--- src/rtl/mem_responder.sv ---
// 64-word register memory with a write-protected upper region. Each access is
// captured on one edge and answered (rvalid / wack / err) on the following edge.
module mem_responder #(
    parameter int unsigned DW      = 8,
    parameter logic [5:0]  RO_BASE = 6'd56
) (
    input  logic          clk,
    input  logic          rst_n,
    input  logic          en,
    input  logic          wr,
    input  logic [5:0]    addr,
    input  logic [DW-1:0] wdata,
    output logic [DW-1:0] rdata,
    output logic          rvalid,
    output logic          wack,
    output logic          err,
    output logic [7:0]    wr_count,
    output logic [7:0]    rd_count
);

    logic [DW-1:0] mem_q [64];

    logic          rd_req;
    logic          wr_ok;
    logic          wr_rej;

    // Request stage: what was accepted at the last edge, answered at the next.
    logic          pend_rd_q;
    logic          pend_wok_q;
    logic          pend_rej_q;
    logic [DW-1:0] pend_data_q;

    logic [DW-1:0] rdata_q;
    logic [DW-1:0] rdata_d;
    logic          rvalid_q;
    logic          wack_q;
    logic          err_q;
    logic [7:0]    wr_count_q;
    logic [7:0]    wr_count_d;
    logic [7:0]    rd_count_q;
    logic [7:0]    rd_count_d;

    assign rd_req = en & ~wr;
    assign wr_ok  = en & wr & (addr < RO_BASE);
    assign wr_rej = en & wr & (addr >= RO_BASE);

    // Counters advance together with their response pulse, so a response
    // cancelled by reset is never counted.
    always_comb begin
        wr_count_d = wr_count_q;
        rd_count_d = rd_count_q;
        rdata_d    = rdata_q;
        if (pend_wok_q && (wr_count_q != 8'hFF)) begin
            wr_count_d = wr_count_q + 8'd1;
        end
        if (pend_rd_q && (rd_count_q != 8'hFF)) begin
            rd_count_d = rd_count_q + 8'd1;
        end
        if (pend_rd_q) begin
            rdata_d = pend_data_q;
        end
    end

    always_ff @(posedge clk) begin
        if (!rst_n) begin
            for (int i = 0; i < 64; i++) begin
                mem_q[i] <= '0;
            end
            pend_rd_q   <= 1'b0;
            pend_wok_q  <= 1'b0;
            pend_rej_q  <= 1'b0;
            pend_data_q <= '0;
            rdata_q     <= '0;
            rvalid_q    <= 1'b0;
            wack_q      <= 1'b0;
            err_q       <= 1'b0;
            wr_count_q  <= 8'd0;
            rd_count_q  <= 8'd0;
        end else begin
            if (wr_ok) begin
                mem_q[addr] <= wdata;
            end
            pend_rd_q  <= rd_req;
            pend_wok_q <= wr_ok;
            pend_rej_q <= wr_rej;
            if (rd_req) begin
                pend_data_q <= mem_q[addr];
            end
            rdata_q    <= rdata_d;
            rvalid_q   <= pend_rd_q;
            wack_q     <= pend_wok_q;
            err_q      <= pend_rej_q;
            wr_count_q <= wr_count_d;
            rd_count_q <= rd_count_d;
        end
    end

    assign rdata    = rdata_q;
    assign rvalid   = rvalid_q;
    assign wack     = wack_q;
    assign err      = err_q;
    assign wr_count = wr_count_q;
    assign rd_count = rd_count_q;

endmodule

--- config.mk ---
export PLATFORM = ihp-sg13g2
export DESIGN_NAME = mem_responder
export DESIGN_NICKNAME = d
export VERILOG_FILES = /design/src/rtl/mem_responder.sv
export SDC_FILE = /design/constraint.sdc
export NUM_CORES = 1
export LEC_CHECK = 0
export BUFFER_PORTS_ARGS = -buffer_cell sg13g2_buf_2
export CORE_MARGIN = 25
export CORE_UTILIZATION = 45
export CTS_CLUSTER_SIZE = 5
export DETAILED_ROUTE_END_ITERATION = 12
export GPL_TIMING_DRIVEN = 0
export MAX_ROUTING_LAYER = Metal4
export PLACE_DENSITY_LB_ADDON = 0.08
export SLEW_MARGIN = 5
export SYNTH_ARGS = -nofsm -noshare
export SYNTH_HDL_FRONTEND = slang
export SYNTH_SLANG_ARGS = --single-unit
--- constraint.sdc ---
create_clock -name clk -period 1.2 [get_ports clk]
set_input_delay 0.12 -clock clk [delete_from_list [all_inputs] [get_ports clk]]
set_output_delay 0.12 -clock clk [all_outputs]
set_load 0.02 [all_outputs]
After elaboration in Yosys (flattened, before gate mapping). Memories as Yosys holds them, arrays and structs flattened. A register that Yosys moved wholly into a read port is not among the register bits. Index checks and enable logic that the tools add are counted.

Flip-flop bits (word level): 30. Memory bits (writable): 512. Bits of input ports: 18. Output and inout port bits: 27. Memories: 1.

Add/subtract/negate cells: 2. Magnitude comparators: 2. Eq/ne operators: 2. Mux-type cells: 7. Bitwise logic cells: 5. Reductions and logical operators: 4.

Memory list: mem_q (depth 64, width 8, rd ports 1, clocked after memory_dff 1, write ports 64, line 21) `logic [DW-1:0] mem_q [64];`.

Operator list (number): 8-bit by 1-bit adder with 8-bit output, second input constant (2); 8-bit != test, second input constant (2); 8-bit two-way mux (1); 8-bit OR reduction (1); 6-bit >= comparator, second input constant (1); 6-bit less-than comparator, second input constant (1); 6-bit two-way mux (1); 1-bit two-way mux (5); 1-bit AND (4); 1-bit logical AND (2); 1-bit zero test (1); 1-bit inverter (1).

Logic depth before layout (Yosys ltp). Gate-level depths: netlist of run 1.

Depth in word-level cells: 7. Depth in mapped cells: 11. Mapped depth without buffers: 6.

Worst setup path after synthesis of run 1. Ideal clock, no wire load.

Path kind: register -> register. From: register wr_count_q[1] (netlist: wr_count[1]). To: register wr_count_q[3] (netlist: wr_count[3]). Data arrival time: 1.062 ns. Required time: 1.076 ns. Setup slack: 0.014 ns. Cell stages (with the launch flop): 10. Path buffers: 3. Clock period less this slack: 1.186 ns. Path through: dfrbpq_1 -> buf_2 -> and4_1 -> buf_2 -> and3_2 -> buf_4 -> a21oi_2 -> nand4_1 -> xor2_1 -> nor2_1.

Cells in the longest elaborated chain, start to end: 2. Elaborated cells between the ends (all ways): 3. Those cells by class: 1 x add/sub; 1 x eq/ne; 1 x reduce/logical.

RTL lines: from (decl) (line 38) `logic [7:0] wr_count_q;`; from (signal assigned) (line 93) `wr_count_q <= wr_count_d;`; parallel branches: the longest is 2 deep, another holds 8-bit by 1-bit adder with 8-bit output.

Several ways; the timed one is not identified. A chain may end at the register's enable or synchronous reset.

==> results of run 1 <==
==> through the flow <==
stage / cell area, um2 / cells / total power [mW] / worst slack, ps / util (%)
6_report: 60800 / 3436 / 46.4 / -113 / 59.4
5_1_grt: 60800 / 3436 / 47.2 / -131 / 59.4
4_1_cts: 59800 / 3395 / 46.2 / -80.6 / 58.5
3_5_place_dp: 52000 / 3237 / 24.1 / -2060 / 50.8
3_3_place_gp: 50600 / 3048 / 23.9 / -639 / 49.5
2_1_floorplan: 50300 / 3019 / 23.2 / 13.9 / -
==> metal layers <==
metal   GRT usage (%)  vias up
Metal1              -    10300
Metal2           29.5    10400
Metal3           23.0      992
Metal4           1.76        0
Metal5              -        -
==> critical path: cells and delay by family <==
kind / cells / cell delay, ps
AOI/OAI and AO/OA: 5 / 850
buffers and inverters: 6 / 470
and+or+nand+nor: 1 / 90
==> layout make-up <==
class	count	area (um2)	area share, %
clock buffer	130	5880	9.67
sequential	486	23800	39.2
tie	486	3530	5.80
timing repair buffer	289	3880	6.38
multi-input combinational	1746	19000	31.3
clock inverter	1	5.44	0.00896
inverter	10	67.1	0.110
buffer	288	4610	7.58
==> worst paths after layout <==
check	from	end	slack [ps]	depth (start not counted)
max	addr[1]	pend_data_q[5]	-110	12
min	wdata[4]	mem_q[27][4]	60	4
max reg2reg	mem_q[15][5]	pend_data_q[5]	-80	6
min reg2reg	pend_rej_q	err	250	1
==> power groups by stage <==
stage | Clock (mW) | Sequential (mW) | Combinational, mW
6_report | 22.0 | 22.1 | 2.39
5_1_grt | 22.6 | 22.1 | 2.49
4_1_cts | 21.9 | 22.1 | 2.21
3_5_place_dp | 0 | 22.2 | 1.91
3_3_place_gp | 0 | 22.2 | 1.70
2_1_floorplan | 0 | 22.2 | 1.02
==> flip-flops by register name, indices dropped and copies added, names as in the netlist <==
| signal | flops |
|---|---|
| pend_rd_q | 1 |
| mem_q | 448 |
| rdata | 8 |
| rvalid | 1 |
| pend_wok_q | 1 |
| pend_data_q | 8 |
| rd_count | 8 |
| wack | 1 |
| pend_rej_q | 1 |
| err | 1 |
| wr_count | 8 |
==> logic make-up after synthesis <==
group | synth area share (%)
compound gates | 10.3
flops | 50.8
other cells | 0.0155
simple gates | 16.4
xor+xnor | 0.372
buf+inv | 8.77
mux | 13.4
==> timing repair <==
item	in CTS	in global routing
endpoints found under the setup margin	317	200
endpoints found under the hold margin	4	0
pin swaps	41	44
gates resized for setup	217	94
setup buffers	24	47
hold buffers	3	0
==> placed cells by master (no fill, tap or decap), types with 53 or more instances in the layout <==
master	n
nand2_1	583
tiehi	486
dfrbpq_1	479
o21ai_1	334
mux2_1	249
buf_1	248
and2_1	186
buf_16	176
buf_8	117
buf_2	110
a22oi_1	65
buf_4	53
==> impl_metrics.toml, run 1 <==
[outcome]
outcome = "complete, but fails checks"
violations = "fanout limit, setup timing"

[final_layout]
antenna_cells = 0
area_growth_pct = 29.8
nNetsFinal = 3440
nFillCells = 5179
drive_gt1_share_pct = 16.5

[timing]
final_max_slew_viol_count = 0
rsz0062_at_grt = "yes"
fin_ws_ps = -113
fmax_ghz = 0.761
final.setup.tns_ps = -1100
skew_ps = 7.67
fin_crit_ps = 1310
period_share_pct = 109
drv_fanout = 1
whs_ps = 57.6
setup_viol = 34
slew-limit-headroom_pct = 83.7
tightest_slew_ps = 409
finalHoldViolations = 0

[power_and_ir_drop]
irDropWorstVdd_mv = 14.5
switching_share_pct = 17.0
p_int_mw = 38.5
power.switching_mw = 7.92
leakage_nw = 3090
combPwrFrac_pct = 5.1
clkPwrFrac_pct = 47.3
p_per_area_nw_per_um2 = 764
pwr-share-seq_pct = 47.5

[clock_tree]
clock_tree.buffer_depth = 3
cts.sinks = 486
clock-root-buffer = "buf_16"
tritoncts = "done"
numCtsBuffers = 115
clkTransAtPathRegs_ps = 20
cts_max_level = 4
clock_latency_ps = 350

[floorplan]
start_util_pct = 45.8
num_rows = 84
dieArea_um2 = 139000
core_area_um2 = 102000
die_w_um = 373
die_h_um = 373
tap_cells = 0
ioPinCount = 45

[synthesis]
ys_ff_latch = 486
yosysWarnings = 1
ys_top_cells_by_area = "dfrbpq_1, mux2_1, nand2_1, o21ai_1, buf_8"
seq_area_frac_synth_pct = 50.8
avgSynthCellArea_um2 = 18.5
yosys-top-cells-count = "nand2_1, dfrbpq_1, o21ai_1, mux2_1, and2_1"
yosysMostFrequentCell = "nand2_1"
synth_top_cell_by_area = "dfrbpq_1"
ys_types = 36
synthCells = 2534
syn_area_um2 = 46800
synth_top_area_share_pct = 50.8
ys.flop_type = "dfrbpq_1"

[worst_setup_path]
critPathLaunchType = "input port"
crit_top_cell = "buf_16"
critPathRequiredTime_ps = 1420
slowest_stage = "a221oi_1"
cp-end-kind = "flip-flop"
cp_cell_sequence = "buf_16 > buf_16 > buf_16 > buf_16 > nor2_2 > buf_8 > buf_8 > a22oi_1 > a21o_1 > o21ai_1 > a221oi_1 > a21oi_1"
crit_fanout = 8
crit_type = "in -> reg"
slowest_delay_ps = 300
arrival_ps = 1540

[drt]
drt_pass1_iterations = 5
drtIter0Drc = 1749
vias = 21700
route.metal3.wl_um = 68400
wire_per_inst_um = 41.9
drtAntennaViolNets = 0
wl_metal4_um = 11000
wl_metal2_um = 64700
finalWirelength_um = 144000
avgViaCountPerCell = 6.31
highest_layer = "Metal4"
drc = 0

[placed_design]
place_congestion = 0.635
dpl.hpwl_um = 110000
portBuffers = 29

[global_routing]
grt_use_total_pct = 18.5
gr-total-overflow = 0
grt_first_pass_wirelength_um = 197000
grt_pass1_vias = 21800
grt_antenna_before_repair = 0
grt_max_degree = 17

[hold_path]
hold_class = "in -> reg"

[run]
maxCapViolCount = 0
(Power assumes the default switching activity.)
==> inputs of run 2 (changes only) <==
--- a/config.mk
+++ b/config.mk
@@ -12,7 +12,7 @@
 export DETAILED_ROUTE_END_ITERATION = 12
 export GPL_TIMING_DRIVEN = 0
 export MAX_ROUTING_LAYER = Metal4
-export PLACE_DENSITY_LB_ADDON = 0.08
+export PLACE_DENSITY_LB_ADDON = 0.05
 export SLEW_MARGIN = 5
 export SYNTH_ARGS = -nofsm -noshare
 export SYNTH_HDL_FRONTEND = slang
==> run 2 against run 1 <==
The run still ends with fanout limit, setup timing unresolved. Critical endpoint unchanged. Design area is essentially flat. Sequential power is essentially flat. Combinational power is essentially flat. Die area is the same. Wire length grew 0.75%. First-iteration DRC count shrank 8.1%. Maximum frequency is essentially flat. Core utilization is essentially flat. Setup slack lost 0.86 ps.
==> impl_metrics.toml, run 2 (synthesis gave the netlist of run 1 again) <==
[outcome]
outcome = "complete, but fails checks"
violations = "fanout limit, setup timing"

[drt]
wire_per_inst_um = 42.1
drc = 0
drtAntennaViolNets = 0
finalWirelength_um = 145000
vias = 21700
drt_pass1_iterations = 5
avgViaCountPerCell = 6.29
drtIter0Drc = 1608

[floorplan]
dieArea_um2 = 139000
tap_cells = 0
die_h_um = 373
die_w_um = 373
ioPinCount = 45
core_area_um2 = 102000
start_util_pct = 45.8
num_rows = 84

[clock_tree]
clock_tree.buffer_depth = 3
cts.sinks = 486
tritoncts = "done"
clock-root-buffer = "buf_16"
cts_max_level = 4
clkTransAtPathRegs_ps = 20
clock_latency_ps = 360
numCtsBuffers = 115

[worst_setup_path]
cp_cell_sequence = "buf_8 > buf_16 > nor2b_2 > buf_2 > buf_2 > a221oi_1 > a21oi_1 > a21o_1 > a221oi_1 > a21oi_1"
crit_family = "compound AO/OA/AOI/OAI gates"
crit_type = "in -> reg"
arrival_ps = 1540
crit_fanout = 8
path_buf_inv = 4
reg2reg_slack_ps = -80
critPathRequiredTime_ps = 1420
critPathLaunchType = "input port"
cp-end-kind = "flip-flop"
slowest_delay_ps = 230
slowest_stage = "a221oi_1"

[final_layout]
final_common_cell = "nand2_1"
regMostFlops = "mem_q"
antenna_cells = 0
nNetsFinal = 3455
utilization_pct = 59.4
area_growth_pct = 29.7
largest_reg_flops = 448
nFillCells = 5145
most-common-layout-cells = "nand2_1, tiehi, dfrbpq_1"
drive_gt1_share_pct = 16.6

[timing]
finalHoldViolations = 0
fmax_ghz = 0.761
rsz0062_at_grt = "yes"
skew_ps = 9.75
drv_fanout = 1
fin_ws_ps = -114
fin_crit_ps = 1310
period_share_pct = 110
final_max_slew_viol_count = 0
slew-limit-headroom_pct = 83.7
tightest_slew_ps = 408
final.setup.tns_ps = -542
setup_viol = 18

[power_and_ir_drop]
leakage_nw = 3100
p_per_area_nw_per_um2 = 764
combPwrFrac_pct = 5.1
pwr-share-seq_pct = 47.6
p_int_mw = 38.5
power.switching_mw = 7.91
clkPwrFrac_pct = 47.3
irDropWorstVdd_mv = 26.7
switching_share_pct = 17.0

[global_routing]
grt_use_total_pct = 18.6
gr-total-overflow = 0
grt_antenna_before_repair = 0
grt_max_degree = 17
grt_pass1_vias = 21600
grt_first_pass_wirelength_um = 199000

[placed_design]
dpl.hpwl_um = 111000
place_congestion = 0.631
portBuffers = 29

[hold_path]
hold_class = "in -> reg"

[run]
maxCapViolCount = 0
run 2: changes by cell type in the layout (fill, tap and decap cells not counted), moves of 2 or more:
cell and change:
a21oi_1 -3, a21oi_2 +3, buf_1 +5, buf_16 -11, buf_2 -6, buf_4 +16
buf_8 +8, dfrbpq_1 -2, dfrbpq_2 +2, dlygate4sd3_1 +3, inv_4 -2, nand2_1 +5
nand2_2 -5
run 2: repair_timing:
| item | in CTS | in global routing |
|---|---|---|
| hold buffers | 6 | 0 |
| gates resized for setup | 209 | 106 |
| hold endpoints to repair | 10 | 0 |
| setup endpoints to repair | 327 | 218 |
| pin swaps | 30 | 53 |
| setup buffers | 29 | 52 |
run 2: per-layer routing:
metal,vias up,wire [um],global-route usage (%)
Metal5,-,0,-
Metal4,0,8170,0.387
Metal3,894,69500,23.5
Metal2,10500,67500,30.6
Metal1,10400,-,-
run 2: tightest hold or removal path, delay by kind of cell:
family	cells	cell delay, ps
compound gates	1	40
buf+inv	2	160
simple gates	1	40
run 2: power groups by stage:
stage,clock network [mW],registers [mW],logic (mW)
6_report,22.0,22.1,2.37
5_1_grt,22.6,22.1,2.47
4_1_cts,21.9,22.1,2.21
3_5_place_dp,0,22.2,1.92
3_3_place_gp,0,22.2,1.71
2_1_floorplan,0,22.2,1.02
run 2: worst paths after layout:
path,startpoint,endpoint,cells past startpoint
worst max-delay path,addr[1],pend_data_q[5],10
worst max register to register,mem_q[0][3],pend_data_q[3],6
worst min register to register,pend_rej_q,err,1
worst min-delay path,wdata[7],mem_q[17][7],4
run 2: final cells by class:
cell class | count | area, um2 | area share (%)
Sequential cell | 486 | 23800 | 39.2
Multi-Input combinational cell | 1746 | 19000 | 31.3
Clock buffer | 130 | 5880 | 9.67
Buffer | 288 | 4590 | 7.55
Timing Repair Buffer | 304 | 3850 | 6.34
Tie cell | 486 | 3530 | 5.81
Inverter | 10 | 68.9 | 0.114
Clock inverter | 1 | 5.44 | 0.00896
run 2: stage by stage:
| step | area [um2] | power, mW | setup WS, ps | std cells | hold slack [ps] |
|---|---|---|---|---|---|
| after CTS | 59800 | 46.2 | -52.2 | 3403 | 4.23 |
| after floorplan | 50300 | 23.2 | 13.9 | 3019 | 229 |
| after detailed placement | 52000 | 24.1 | -2040 | 3237 | 274 |
| final | 60700 | 46.4 | -114 | 3451 | 46.4 |
| after global placement | 50600 | 23.9 | -595 | 3048 | 257 |
| after global routing | 60700 | 47.1 | -88.2 | 3451 | 23.2 |
==> inputs of run 3 (changes only) <==
--- a/config.mk
+++ b/config.mk
@@ -5,11 +5,12 @@
 export SDC_FILE = /design/constraint.sdc
 export NUM_CORES = 1
 export LEC_CHECK = 0
-export BUFFER_PORTS_ARGS = -buffer_cell sg13g2_buf_2
 export CORE_MARGIN = 25
 export CORE_UTILIZATION = 45
+export CTS_CLUSTER_DIAMETER = 30
 export CTS_CLUSTER_SIZE = 5
 export DETAILED_ROUTE_END_ITERATION = 12
+export DONT_BUFFER_PORTS = 1
 export GPL_TIMING_DRIVEN = 0
 export MAX_ROUTING_LAYER = Metal4
 export PLACE_DENSITY_LB_ADDON = 0.05
==> run 3 against run 2 <==
The flow still finishes with violations (fanout limit, setup timing). Via count grew 3.0%. Setup slack lost 19 ps. Critical endpoint unchanged. Combinational power shrank 2%. Final cell count increased by 3.8%. Total power increased by 29%. Highest routed layer unchanged. Largest power group is now the clock network.
==> impl_metrics.toml, run 3 (synthesis gave the netlist of run 1 again) <==
[clock_tree]
cts_max_level = 5
tritoncts = "done"
cts.sinks = 486
clkTransAtPathRegs_ps = 20
clock_tree.buffer_depth = 4
clock_latency_ps = 400
clock-root-buffer = "buf_16"
numCtsBuffers = 211

[global_routing]
gr-total-overflow = 0
grt_use_total_pct = 19.1
grt_pass1_vias = 22400
use_metal2_pct = 32.1
metal4_usage_pct = 0.305
grt_busiest_layer = "Metal2"
grt_use_metal3_pct = 23.7
grt_antenna_before_repair = 0
grt_max_degree = 17
grt_first_pass_wirelength_um = 205000

[worst_setup_path]
cp_cell_sequence = "buf_8 > buf_8 > nor2b_2 > buf_2 > buf_2 > a221oi_1 > a21oi_1 > a21o_1 > a221oi_1 > a21oi_1"
slowest_delay_ps = 250
critPathLaunchType = "input port"
slowest_stage = "a221oi_1"
reg2reg_slack_ps = -100
arrival_ps = 1600
crit_type = "in -> reg"
critPathRequiredTime_ps = 1470
crit_fanout = 8
path_buf_inv = 4
crit_family = "compound AO/OA/AOI/OAI gates"
cp-end-kind = "flip-flop"

[timing]
skew_ps = 9.73
fmax_ghz = 0.750
final.setup.tns_ps = -536
rsz0062_at_grt = "yes"
whs_ps = 54.7
tightest_slew_ps = 418
setup_viol = 9
fin_crit_ps = 1330
fin_ws_ps = -133
period_share_pct = 111
final_max_slew_viol_count = 0
finalHoldViolations = 0
slew-limit-headroom_pct = 83.3
drv_fanout = 1

[floorplan]
start_util_pct = 45.8
tap_cells = 0
ioPinCount = 45
dieArea_um2 = 139000
core_area_um2 = 102000
die_w_um = 373
num_rows = 84
die_h_um = 373

[final_layout]
most-common-layout-cells = "nand2_1, tiehi, dfrbpq_1"
utilization_pct = 63.0
finalInstanceArea_um2 = 64400
final_common_cell = "nand2_1"
fin_cells = 3581
nNetsFinal = 3492
drive_gt1_share_pct = 18.2
area_growth_pct = 37.6
antenna_cells = 0
largest_reg_flops = 448
regMostFlops = "mem_q"
nFillCells = 5003

[power_and_ir_drop]
power.switching_mw = 10.4
combPwrFrac_pct = 3.9
clkPwrFrac_pct = 59.2
p_int_mw = 49.4
leakage_nw = 2940
switching_share_pct = 17.4
irDropWorstVdd_mv = 20.7
p_per_area_nw_per_um2 = 928
totalPowerFinal_mw = 59.8
pwr-share-seq_pct = 36.9

[placed_design]
portBuffers = 0
dpl_cell_area_um2 = 51700
dp_cells = 3208
pre_cts_slack_ps = -2000
place_congestion = 0.625
dpl.hpwl_um = 111000

[run]
maxCapViolCount = 0

[outcome]
outcome = "complete, but fails checks"
violations = "fanout limit, setup timing"

[drt]
drc = 0
avgViaCountPerCell = 6.24
drt_pass1_iterations = 5
vias = 22400
finalWirelength_um = 148000
wire_per_inst_um = 41.4
drtAntennaViolNets = 0
drtIter0Drc = 1723

[hold_path]
hold_class = "in -> reg"
[run 3: cell count changes in the layout (fill, tap and decap cells not counted), moves of 3 or more]
cell,delta
buf_2,-14
inv_1,+63
buf_16,+78
buf_1,-21
mux2_2,-3
dfrbpq_1,-6
dfrbpq_2,+6
mux2_1,+3
inv_2,+34
buf_4,-20
dlygate4sd3_1,+10
[run 3: area by class of cell]
cell class | instances | area, um2 | area share (%)
sequential | 486 | 23800 | 37.0
multi-input combinational | 1746 | 19000 | 29.4
clock buffer | 222 | 9870 | 15.3
buffer | 287 | 4510 | 7.00
tie | 486 | 3530 | 5.47
timing repair buffer | 246 | 3060 | 4.75
clock inverter | 98 | 595 | 0.924
inverter | 10 | 68.9 | 0.107
[run 3: final timing paths]
path | start | endpoint | cells after the start
setup / recovery | addr[1] | pend_data_q[5] | 10
hold / removal | wdata[4] | mem_q[32][4] | 4
setup reg to reg | mem_q[45][5] | pend_data_q[5] | 6
hold reg to reg | pend_rej_q | err | 1
[run 3: worst reg2reg max path: cells and delay by family (launching register included)]
family / cells / stage delay (ps)
AO/OA/AOI/OAI: 4 / 700
flip-flops: 1 / 180
multiplexers: 1 / 130
AND/OR/NAND/NOR: 1 / 160
[run 3: power by group through the flow]
stage	combinational, mW	clock (mW)	sequential, mW
after CTS	2.19	35.3	22.1
final	2.32	35.4	22.1
after detailed placement	1.91	0	22.2
after floorplan	1.02	0	22.2
after global routing	2.41	36.2	22.1
after global placement	1.69	0	22.2
[run 3: repair_timing]
action	4_1_cts	5_1_grt
pin swaps	34	38
endpoints found under the hold margin	21	0
hold buffers	16	0
resized for setup	191	79
setup endpoints to repair	320	145
setup buffers	27	15
[run 3: layer usage]
metal	part of all wire [%]	routed length, um	vias up
Metal1	-	-	10600
Metal2	47	70000	10900
Metal3	47	70300	936
Metal4	5.5	8110	0
Metal5	0	0	-
